--- src/rtl/fetch_decoder.sv ---
// Instruction fetch decoder: a FIFO of 64-bit words, each holding two instructions, feeding a registered decode stage.
// Build option FETCH_DECODER_BESM6_EN adds per-word BESM-6 format decode selected by in_pe.
`timescale 1ns/1ps

module fetch_decoder #(
  parameter int DEPTH  = 4,
  parameter int ADDR_W = 20
) (
  input  logic                       clk,
  input  logic                       reset,
  input  logic                       flush,
  input  logic                       in_valid,
  output logic                       in_ready,
  input  logic [63:0]                in_word,
  input  logic                       in_pe,
  input  logic                       in_right,
  output logic                       out_valid,
  input  logic                       out_ready,
  output logic [3:0]                 ir,
  output logic [7:0]                 op,
  output logic                       extop,
  output logic [ADDR_W-1:0]          addr,
  output logic                       out_tkk,
  output logic [$clog2(DEPTH+1)-1:0] count
);

  localparam int PW = $clog2(DEPTH);
  localparam int CW = $clog2(DEPTH+1);
  localparam logic [CW-1:0] DEPTH_C = CW'(DEPTH);

  // Both handshakes: a transfer happens on a rising edge where valid and ready are both high.
  logic [63:0]   word_mem  [DEPTH];
  logic          right_mem [DEPTH];
`ifdef FETCH_DECODER_BESM6_EN
  logic          pe_mem    [DEPTH];
`else
  logic          unused_pe;
  assign unused_pe = in_pe;
`endif

  logic [PW-1:0] wr_ptr_q, wr_ptr_d;
  logic [PW-1:0] rd_ptr_q, rd_ptr_d;
  logic [CW-1:0] count_q, count_d;
  logic          half_q, half_d;
  logic          valid_q, valid_d;
  logic [3:0]    ir_q, ir_d;
  logic [7:0]    op_q, op_d;
  logic          extop_q, extop_d;
  logic [19:0]   addr_q, addr_d;
  logic          tkk_q, tkk_d;

  logic [63:0]   head_word;
  logic          head_right;
  logic          head_pe;
  logic          eff_h;
  logic          push;
  logic          load;
  logic          pop;

  logic [31:0]   nat_h;
  logic [3:0]    dec_ir;
  logic [7:0]    dec_op;
  logic          dec_extop;
  logic [19:0]   dec_addr;

  assign head_word  = word_mem[rd_ptr_q];
  assign head_right = right_mem[rd_ptr_q];
`ifdef FETCH_DECODER_BESM6_EN
  assign head_pe    = pe_mem[rd_ptr_q];
`else
  assign head_pe    = 1'b0;
`endif

  // half_q marks a head whose left half is already emitted; otherwise the entry's own flag picks the half.
  assign eff_h    = half_q | head_right;
  assign in_ready = (count_q < DEPTH_C) && !flush;
  assign push     = in_valid && in_ready;
  assign load     = (!valid_q || out_ready) && (count_q != '0);
  assign pop      = load && eff_h;

  always_comb begin
    nat_h     = eff_h ? head_word[31:0] : head_word[63:32];
    dec_ir    = nat_h[31:28];
    dec_op    = nat_h[27:20];
    dec_extop = 1'b0;
    dec_addr  = nat_h[19:0];
    if (nat_h[27:20] == 8'h3F) begin
      dec_extop = 1'b1;
      dec_op    = nat_h[19:12];
      dec_addr  = {8'h00, nat_h[11:0]};
    end
`ifdef FETCH_DECODER_BESM6_EN
    if (head_pe) begin
      logic [23:0] besm_h;
      besm_h = eff_h ? head_word[23:0] : head_word[47:24];
      dec_ir = besm_h[23:20];
      if (besm_h[19]) begin
        dec_extop = 1'b1;
        dec_op    = {4'b0000, besm_h[18:15]};
        dec_addr  = {5'b00000, besm_h[14:0]};
      end else begin
        dec_extop = 1'b0;
        dec_op    = {2'b00, besm_h[17:12]};
        dec_addr  = {8'h00, besm_h[11:0]};
      end
    end
`else
    if (head_pe) begin
      dec_extop = dec_extop;
    end
`endif
  end

  always_comb begin
    wr_ptr_d = wr_ptr_q;
    rd_ptr_d = rd_ptr_q;
    count_d  = count_q;
    half_d   = half_q;
    valid_d  = valid_q;
    ir_d     = ir_q;
    op_d     = op_q;
    extop_d  = extop_q;
    addr_d   = addr_q;
    tkk_d    = tkk_q;
    if (flush) begin
      wr_ptr_d = '0;
      rd_ptr_d = '0;
      count_d  = '0;
      half_d   = 1'b0;
      valid_d  = 1'b0;
    end else begin
      if (push) wr_ptr_d = wr_ptr_q + 1'b1;
      if (pop)  rd_ptr_d = rd_ptr_q + 1'b1;
      case ({push, pop})
        2'b10:   count_d = count_q + 1'b1;
        2'b01:   count_d = count_q - 1'b1;
        default: count_d = count_q;
      endcase
      if (load) begin
        valid_d = 1'b1;
        half_d  = !eff_h;
        ir_d    = dec_ir;
        op_d    = dec_op;
        extop_d = dec_extop;
        addr_d  = dec_addr;
        tkk_d   = eff_h;
      end else if (out_ready) begin
        valid_d = 1'b0;
      end
    end
  end

  always_ff @(posedge clk) begin
    if (reset) begin
      wr_ptr_q <= '0;
      rd_ptr_q <= '0;
      count_q  <= '0;
      half_q   <= 1'b0;
      valid_q  <= 1'b0;
      ir_q     <= '0;
      op_q     <= '0;
      extop_q  <= 1'b0;
      addr_q   <= '0;
      tkk_q    <= 1'b0;
    end else begin
      wr_ptr_q <= wr_ptr_d;
      rd_ptr_q <= rd_ptr_d;
      count_q  <= count_d;
      half_q   <= half_d;
      valid_q  <= valid_d;
      ir_q     <= ir_d;
      op_q     <= op_d;
      extop_q  <= extop_d;
      addr_q   <= addr_d;
      tkk_q    <= tkk_d;
    end
  end

  // Storage needs no reset: pointers and count define which entries are live.
  always_ff @(posedge clk) begin
    if (push) begin
      word_mem[wr_ptr_q]  <= in_word;
      right_mem[wr_ptr_q] <= in_right;
`ifdef FETCH_DECODER_BESM6_EN
      pe_mem[wr_ptr_q]    <= in_pe;
`endif
    end
  end

  assign out_valid = valid_q;
  assign ir        = ir_q;
  assign op        = op_q;
  assign extop     = extop_q;
  assign addr      = ADDR_W'(addr_q);
  assign out_tkk   = tkk_q;
  assign count     = count_q;

endmodule

--- config.mk ---
export PLATFORM = asap7
export DESIGN_NAME = fetch_decoder
export DESIGN_NICKNAME = d
export VERILOG_FILES = /design/src/rtl/fetch_decoder.sv
export SDC_FILE = /design/constraint.sdc
export NUM_CORES = 1
export LEC_CHECK = 0
export ABC_AREA = 1
export BUFFER_PORTS_ARGS = -buffer_cell BUFx2_ASAP7_75t_R
export CORE_MARGIN = 0.75
export CORE_UTILIZATION = 24
export CORNER = TC
export CTS_BUF_LIST = BUFx2_ASAP7_75t_R
export CTS_CLUSTER_DIAMETER = 5
export DETAILED_ROUTE_END_ITERATION = 8
export SLEW_MARGIN = 15
export SYNTH_ARGS = -nofsm -noshare
export SYNTH_HDL_FRONTEND = slang
export SYNTH_SLANG_ARGS = --single-unit
--- constraint.sdc ---
# times in ps, capacitances in fF
create_clock -name clk -period 380 [get_ports clk]
set_clock_uncertainty 10 [all_clocks]
set_input_delay 38 -clock clk [delete_from_list [all_inputs] [get_ports clk]]
set_output_delay 38 -clock clk [all_outputs]
set_load 1 [all_outputs]
==> impl_metrics.env, run 1 <==
export IMPL_maxCapViolations=0
export IMPL_syn_inst=1520
export IMPL_rsz0062_at_grt="false"
export IMPL_placed_cell_area_sq_um=208
export IMPL_crit_arrival_ps=448
export IMPL_dr_pass1_iters=4
export IMPL_synth_area_leader_cell="DFFHQNx1"
export IMPL_io_pins=110
export IMPL_dp_hpwl_um=2910
export IMPL_critical_path_peak_fanout=21
export IMPL_vdd_ir_drop_max_v=0.00202
export IMPL_post_synth_num_cell_types=28
export IMPL_clock_latency_ps=110
export IMPL_ant_nets=0
export IMPL_drive_gt1_share_pct=34.6
export IMPL_cts_htree_levels=2
export IMPL_ys_ff_latch=305
export IMPL_p_clk_share_pct=25.1
export IMPL_final_cell_area_sq_um=245
export IMPL_pwr_share_seq_pct=52.4
export IMPL_dieArea_sq_um=912
export IMPL_cts_made_buffers=57
export IMPL_switchingPower_mw=0.673
export IMPL_final_common_cell="BUFx2"
export IMPL_yosysWarnings=1
export IMPL_power_switching_share_pct=29.3
export IMPL_post_route_min_period_ps=365
export IMPL_worst_slew_pin_slew_ps=162
export IMPL_setup_violations_final=0
export IMPL_relSlewSlack_pct=49.5
export IMPL_seq_area_frac_synth_pct=45.0
export IMPL_fin_crit_sh_pct=96.0
export IMPL_synth_top_area_share_pct=45.0
export IMPL_hold_class="input pin to flip-flop"
export IMPL_path_class="flip-flop to flip-flop"
export IMPL_grt_overflow=0
export IMPL_port_buffers=108
export IMPL_nNetsFinal=2092
export IMPL_power_total_mw=2.29
export IMPL_cts_root_buf="BUFx2"
export IMPL_place_gp_congestion=0.536
export IMPL_synthesis_area_sq_um=198
export IMPL_grt_max_degree=71
export IMPL_drc=0
export IMPL_powerDensity_nw_per_um2=9360
export IMPL_power_static_leakage_nw=215
export IMPL_grt_pass1_wl_um=7200
export IMPL_ys_flop_type="DFFHQNx1"
export IMPL_die_h_um=30.2
export IMPL_routedWlPerCell_um=2.01
export IMPL_cts_tree="built"
export IMPL_start_kind="flip-flop"
export IMPL_cts_path_max_buffers=3
export IMPL_initial_core_util_pct=24.1
export IMPL_wl_um=4670
export IMPL_fp_dieW_um=30.2
export IMPL_endpoint_kind="flip-flop"
export IMPL_fin_util_pct=29.9
export IMPL_combPwrFrac_pct=22.5
export IMPL_num_rows=106
export IMPL_internal_power_mw=1.62
export IMPL_avgViaCountPerCell=6.44
export IMPL_hold_viol=0
export IMPL_finalSetupTns_ps=0
export IMPL_synth_area_top_cells="DFFHQNx1, AO21x1, NOR2x1"
export IMPL_grt_pass1_vias=14200
export IMPL_fmax_mhz=2740
export IMPL_fillers=3802
export IMPL_syn_area_per_cell_sq_um=0.130
export IMPL_critical_path_required_ps=463
export IMPL_core_sq_um=821
export IMPL_syn2layout_area_growth_pct=24.0
export IMPL_vias=15000
export IMPL_cts_clk_slew_worst_paths_ps=25
export IMPL_whs_ps=14.0
export IMPL_final_cell_mix="BUFx2, AO21x1, DFFHQNx1"
export IMPL_async_reset_ff_share_pct=0
export IMPL_drtIter0Drc=216
export IMPL_outcome="finished, final reports clean"
export IMPL_slew_viol_final=0
export IMPL_syn_nets=1591
export IMPL_clock_sinks=305
export IMPL_grt_usage_pct=6.17
export IMPL_antenna_cells=0
==> critical path, cell delays in order, from the launching register on <==
cell      delay [ps]
DFFHQNx2          62
BUFx6f            27
INVx8             20
NOR2x2            14
NOR2x1            14
OAI21x1           14
BUFx6f            28
NAND2x1           18
NAND2x1           19
NAND2x2           20
NOR2x2            16
AOI21x1           42
NAND2x1           20
AOI21x1           15
==> metrics by stage <==
stage	instances	worst slack, ps
after floorplan	1520	47.0
after global placement	1820	1.86
after detailed placement	1820	0.255
after CTS	2275	11.4
after global routing	2326	0.269
final	2326	15.0
==> final timing paths <==
kind	start	to	slack, ps	depth (start not counted)
worst max-delay path	flip-flop	addr[14]$_SDFFE_PP0P_	15	13
worst min-delay path	in_word[11]	word_mem[3][11]$_DFFE_PP_	14	6
worst max register to register	flip-flop	addr[14]$_SDFFE_PP0P_	15	13
worst min register to register	addr[0]$_SDFFE_PP0P_	addr[0]$_SDFFE_PP0P_	48	1
==> flip-flops by register name, indices dropped and copies added, names as in the netlist, named ones only <==
| name | cells |
|---|---|
| addr | 20 |
| count | 3 |
| extop | 1 |
| half_q | 1 |
| ir | 4 |
| op | 8 |
| out_tkk | 1 |
| out_valid | 1 |
| rd_ptr_q | 2 |
| right_mem | 4 |
| word_mem | 256 |
| wr_ptr_q | 2 |
==> layer usage <==
layer | GRT usage, % | part of all wire (%) | wire [um]
M3 | 12.2 | 46 | 2160
M5 | 1.34 | 2.4 | 114
M2 | 14.6 | 42 | 1970
M7 | 0 | 0 | 0
M6 | 0 | 0 | 0
M4 | 1.80 | 9.1 | 423
==> layout make-up <==
class	instances	area, sq um	area share, %
Timing Repair Buffer	557	42.6	17.4
Inverter	67	3.11	1.27
Clock buffer	74	5.39	2.20
Clock inverter	24	1.52	0.619
Tap cell	266	7.76	3.17
Multi-Input combinational cell	1033	95.6	39.0
Sequential cell	305	89.0	36.3
==> what timing repair did <==
item / 4_1_cts / 5_1_grt
setup buffers: 2 / 3
resized for setup: 0 / 1
cloned: 0 / 0
endpoints found under the hold margin: 304 / 132
hold buffers: 355 / 48
setup endpoints to repair: 6 / 6
pin swaps: 0 / 3
==> cell usage after synthesis (8+ instances only) <==
master,instances
NAND2x1,57
OA21x2,15
INVx1,63
NAND2x2,10
DFFHQNx1,305
AOI21x1,42
BUFx2,99
AOI211x1,13
OAI21x1,30
NOR2x1,295
AND3x1,29
AO21x1,502
OR2x2,11
BUFx6f,8
==> cell families (layout without fill, tap and decap cells) <==
group                     after synthesis  in the layout  share of synthesized area (%)
AOI/OAI and AO/OA                     615            615                           29.3
DFF                                   305            305                           45.0
buffers and inverters                 182            722                           6.62
xor gates and xnor gates                1              1                         0.0812
and+or+nand+nor                       417            417                           19.0
==> power groups by stage <==
stage / clock network [mW] / logic (mW) / registers, mW
floorplan: 0 / 0.357 / 1.23
global placement: 0 / 0.423 / 1.24
detailed placement: 0 / 0.427 / 1.24
CTS: 0.585 / 0.506 / 1.20
global route: 0.625 / 0.543 / 1.21
finish: 0.575 / 0.515 / 1.20
(Power assumes the default switching activity.)
==> run 2: changes to the inputs <==
==> constraint.sdc (replaced) <==
# times in ps, capacitances in fF
create_clock -name clk -period 380 [get_ports clk]
set_clock_uncertainty 10 [all_clocks]
set_input_delay 57 -clock clk [delete_from_list [all_inputs] [get_ports clk]]
set_output_delay 57 -clock clk [all_outputs]
set_load 1 [all_outputs]
==> run 2 against run 1 <==
  * Register-to-register slack lost 8 ps
  * Critical path depth shrank 6
  * Highest routed layer unchanged
  * Hold slack gained 2.6 ps
  * Cell area shrank 1.2%
==> impl_metrics.env, run 2 (synthesis results as in run 1) <==
export IMPL_maxCapViolations=0
export IMPL_placed_cell_area_sq_um=210
export IMPL_final_common_cell="BUFx2"
export IMPL_vdd_ir_drop_max_v=0.00223
export IMPL_fin_ws_ps=6.94
export IMPL_placedCellCount=1819
export IMPL_num_rows=106
export IMPL_fin_util_pct=29.5
export IMPL_dr_pass1_iters=4
export IMPL_path_class="flip-flop to flip-flop"
export IMPL_initial_core_util_pct=24.1
export IMPL_nNetsFinal=2025
export IMPL_die_h_um=30.2
export IMPL_slowest_delay_ps=85
export IMPL_power_switching_share_pct=29.0
export IMPL_routedWlPerCell_um=2.03
export IMPL_post_route_min_period_ps=373
export IMPL_dp_hpwl_um=2840
export IMPL_finalNonFillerCells=2259
export IMPL_grt_pass1_wl_um=6960
export IMPL_regArea_sq_um=89.0
export IMPL_drtIter0Drc=244
export IMPL_worst_slew_pin_slew_ps=171
export IMPL_grt_pass1_vias=13700
export IMPL_clock_sinks=305
export IMPL_fmax_mhz=2680
export IMPL_slew_viol_final=0
export IMPL_crit_arrival_ps=453
export IMPL_p_clk_share_pct=25.6
export IMPL_avgViaCountPerCell=6.48
export IMPL_cts_clk_slew_worst_paths_ps=24
export IMPL_fillers=3818
export IMPL_switchingPower_mw=0.665
export IMPL_ant_nets=0
export IMPL_whs_ps=16.6
export IMPL_setup_violations_final=0
export IMPL_final_cell_area_sq_um=242
export IMPL_hold_class="input pin to flip-flop"
export IMPL_combPwrFrac_pct=21.9
export IMPL_path_cells="BUFx3 -> BUFx10 -> AO21x1 -> AO21x1 -> AO21x1 -> AND3x1 -> AOI211x1"
export IMPL_grt_usage_pct=5.98
export IMPL_multi_input_area_sq_um=95.6
export IMPL_cts_root_buf="BUFx2"
export IMPL_cts_htree_levels=2
export IMPL_grt_overflow=0
export IMPL_cts_made_buffers=59
export IMPL_vias=14600
export IMPL_hold_viol=0
export IMPL_cts_path_max_buffers=3
export IMPL_critical_path_required_ps=460
export IMPL_antenna_cells=0
export IMPL_drive_gt1_share_pct=32.4
export IMPL_fin_crit_sh_pct=98.2
export IMPL_fp_dieW_um=30.2
export IMPL_endpoint_kind="flip-flop"
export IMPL_rsz0062_at_grt="false"
export IMPL_final_cell_mix="BUFx2, AO21x1, DFFHQNx1"
export IMPL_power_static_leakage_nw=216
export IMPL_port_buffers=108
export IMPL_io_pins=110
export IMPL_power_total_mw=2.29
export IMPL_clock_latency_ps=112
export IMPL_largest_register="word_mem"
export IMPL_largest_reg_flops=256
export IMPL_wl_um=4590
export IMPL_place_gp_congestion=0.538
export IMPL_cpMostUsedCell="AO21x1"
export IMPL_internal_power_mw=1.63
export IMPL_relSlewSlack_pct=46.5
export IMPL_cts_tree="built"
export IMPL_core_sq_um=821
export IMPL_outcome="finished, final reports clean"
export IMPL_grt_max_degree=71
export IMPL_slowest_stage="DFFHQNx3"
export IMPL_start_kind="flip-flop"
export IMPL_powerDensity_nw_per_um2=9470
export IMPL_drc=0
export IMPL_dieArea_sq_um=912
export IMPL_syn2layout_area_growth_pct=22.5
export IMPL_pwr_share_seq_pct=52.5
export IMPL_critical_path_peak_fanout=63
export IMPL_place_ws_ps=-3.05
export IMPL_finalSetupTns_ps=0
run 2: cell count changes in the layout (fill, tap and decap cells not counted), sizes merged:
| cell | previous run | this run |
|---|---|---|
| INV | 91 | 85 |
| BUF | 631 | 570 |
run 2: area by class of cell:
type | instances | area share, %
clock buffer | 82 | 2.47
timing repair buffer | 488 | 16.3
clock inverter | 18 | 0.482
multi-input combinational | 1033 | 39.5
inverter | 67 | 1.28
tap | 266 | 3.20
sequential | 305 | 36.7
run 2: final timing paths:
kind,startpoint,to,slack (ps),cells after the start
setup / recovery,flip-flop,addr[7]$_SDFFE_PP0P_,7,7
setup reg to reg,flip-flop,addr[7]$_SDFFE_PP0P_,7,7
hold / removal,in_right,right_mem[2]$_DFFE_PP_,17,5
hold reg to reg,addr[1]$_SDFFE_PP0P_,addr[1]$_SDFFE_PP0P_,48,1
run 2: repair_timing:
action | in CTS | in global routing
hold endpoints to repair | 289 | 182
cloned | 0 | 0
endpoints found under the setup margin | 6 | 14
resized for setup | 0 | 3
setup buffers | 1 | 4
pin swaps | 1 | 0
hold buffers | 274 | 61
run 2: power by group through the flow:
| stage | clock [mW] | sequential (mW) | combinational, mW |
|---|---|---|---|
| after floorplan | 0 | 1.23 | 0.357 |
| after global placement | 0 | 1.24 | 0.427 |
| after detailed placement | 0 | 1.24 | 0.430 |
| after CTS | 0.600 | 1.20 | 0.492 |
| after global routing | 0.639 | 1.21 | 0.529 |
| final | 0.588 | 1.20 | 0.502 |
run 2: per-layer routing:
layer  track usage, %  up-vias  wire [um]
M3               11.4      651       2100
M4               1.60      147        384
M2               14.7     7891       1970
M5               1.49        0        133
M7                  0        -          0
M6                  0        0          0
M1                  -     5958          -
run 2: critical path, delay by kind of cell, from the launching register on:
family / cells / cell delay (ps)
buffers and inverters: 2 / 89
flip-flops: 1 / 85
AND/OR/NAND/NOR: 1 / 18
AO/OA/AOI/OAI: 4 / 103
==> run 3: changes to the inputs <==
==> constraint.sdc (replaced) <==
# times in ps, capacitances in fF
create_clock -name clk -period 380 [get_ports clk]
set_clock_uncertainty 10 [all_clocks]
set_input_delay 114 -clock clk [delete_from_list [all_inputs] [get_ports clk]]
set_output_delay 114 -clock clk [all_outputs]
set_load 1 [all_outputs]
==> run 3 against run 2 <==
  * The run now ends with negative setup slack unresolved
  * Count of clock-buffer cells in the layout is 4 lower
  * Fmax is 2.7% lower
  * Global-route usage is 0.057 points lower
  * Highest routed layer unchanged
==> impl_metrics.env, run 3 (synthesis results as in run 1) <==
export IMPL_syn2layout_area_growth_pct=14.3
export IMPL_drc=0
export IMPL_dieArea_sq_um=912
export IMPL_slowest_stage="DFFHQNx2"
export IMPL_fin_util_pct=27.5
export IMPL_crit_buf_inv=2
export IMPL_die_h_um=30.2
export IMPL_critical_path_peak_fanout=19
export IMPL_vias=13500
export IMPL_endpoint_kind="flip-flop"
export IMPL_start_kind="flip-flop"
export IMPL_violations="negative setup slack"
export IMPL_cp_depth=12
export IMPL_hold_viol=0
export IMPL_cts_path_max_buffers=3
export IMPL_grt_pass1_wl_um=6780
export IMPL_slowest_delay_ps=85
export IMPL_fp_dieW_um=30.2
export IMPL_slew_viol_final=0
export IMPL_crit_arrival_ps=462
export IMPL_worstHoldPathCells=2
export IMPL_power_static_leakage_nw=203
export IMPL_placed_cell_area_sq_um=212
export IMPL_whs_ps=18.2
export IMPL_worst_slew_pin_slew_ps=161
export IMPL_grt_usage_pct=5.93
export IMPL_setup_violations_final=5
export IMPL_powerDensity_nw_per_um2=9970
export IMPL_outcome="finished, violations left"
export IMPL_cts_tree="built"
export IMPL_vdd_ir_drop_max_v=0.00236
export IMPL_clock_latency_ps=111
export IMPL_dp_hpwl_um=2950
export IMPL_path_delay_family="compound AO/OA/AOI/OAI gates"
export IMPL_critical_path_required_ps=459
export IMPL_rsz0062_at_grt="true"
export IMPL_port_buffers=108
export IMPL_wl_um=4500
export IMPL_clock_sinks=305
export IMPL_place_ws_ps=-9.29
export IMPL_regToRegSetupSlack_ps=-3
export IMPL_num_rows=106
export IMPL_io_pins=110
export IMPL_hold_class="input pin to flip-flop"
export IMPL_place_gp_congestion=0.522
export IMPL_fin_crit_sh_pct=101
export IMPL_drive_gt1_share_pct=23.4
export IMPL_grt_pass1_vias=12500
export IMPL_fin_ws_ps=-3.46
export IMPL_final_common_cell="AO21x1"
export IMPL_drtIter0Drc=229
export IMPL_path_cells="BUFx6f -> BUFx12f -> OAI21x1 -> AOI21x1 -> NOR2x1 -> NAND2x1 -> NAND2x1 -> NAND2x1 -> NOR2x1 -> AOI21x1 -> OAI21x1 -> AOI21x1"
export IMPL_routedWlPerCell_um=2.23
export IMPL_grt_max_degree=71
export IMPL_cts_root_buf="BUFx2"
export IMPL_fmax_mhz=2610
export IMPL_final_cell_mix="AO21x1, DFFHQNx1, NOR2x1"
export IMPL_path_class="flip-flop to flip-flop"
export IMPL_grt_overflow=0
export IMPL_avgViaCountPerCell=6.71
export IMPL_cts_clk_slew_worst_paths_ps=27
export IMPL_core_sq_um=821
export IMPL_cts_htree_levels=2
export IMPL_initial_core_util_pct=24.1
export IMPL_nNetsFinal=1778
export IMPL_largest_reg_flops=256
export IMPL_cts_made_buffers=58
export IMPL_final_cell_area_sq_um=226
export IMPL_power_total_mw=2.25
export IMPL_relSlewSlack_pct=49.6
export IMPL_maxCapViolations=0
export IMPL_largest_register="word_mem"
export IMPL_r2r_cells=12
export IMPL_antenna_cells=0
export IMPL_dr_pass1_iters=4
export IMPL_ant_nets=0
export IMPL_post_route_min_period_ps=383
[run 3: changes by cell type in the layout (fill, tap and decap cells not counted), sizes merged]
cell / previous run / this run
BUF: 570 / 319
INV: 85 / 89
NOR2: 300 / 301
[run 3: metrics by stage]
stage          instances  TNS, ps
3_5_place_dp        1844    -49.6
2_1_floorplan       1520        0
5_1_grt             2013     -141
4_1_cts             1959  -0.0975
3_3_place_gp        1844    -18.1
6_report            2013    -11.4
[run 3: final cells by class]
cell class / count / area, sq um
fill: 3697 / 595
multi-input combinational: 1034 / 96.3
sequential: 305 / 89.0
timing repair buffer: 241 / 22.6
tap: 266 / 7.76
clock buffer: 78 / 5.69
inverter: 67 / 3.13
clock inverter: 22 / 1.46
[run 3: where the power goes]
group / internal (mW) / switching [mW]
clock network: 0.220 / 0.367
logic: 0.248 / 0.215
registers: 1.12 / 0.0793
total: 1.59 / 0.661
[run 3: routing by layer]
metal	share of wire, %	wire length [um]	vias up	global-route usage [%]
M1	-	-	5466	-
M6	0	0	0	0
M3	45	2030	671	11.0
M7	0	0	-	0
M5	3.6	163	0	1.95
M2	42	1890	7243	14.3
M4	9.4	423	135	1.79
[run 3: final timing paths]
check,start,to
worst min-delay path,in_word[17],word_mem[0][17]$_DFFE_PP_
worst max-delay path,flip-flop,op[5]$_SDFFE_PP0P_
worst min register to register,addr[3]$_SDFFE_PP0P_,addr[3]$_SDFFE_PP0P_
worst max register to register,flip-flop,op[5]$_SDFFE_PP0P_
[run 3: what timing repair did]
item	in CTS	in global routing
hold endpoints to repair	0	154
hold buffers	0	48
pin swaps	16	20
setup endpoints to repair	16	17
gates resized for setup	6	15
setup buffers	13	6
cloned	2	0
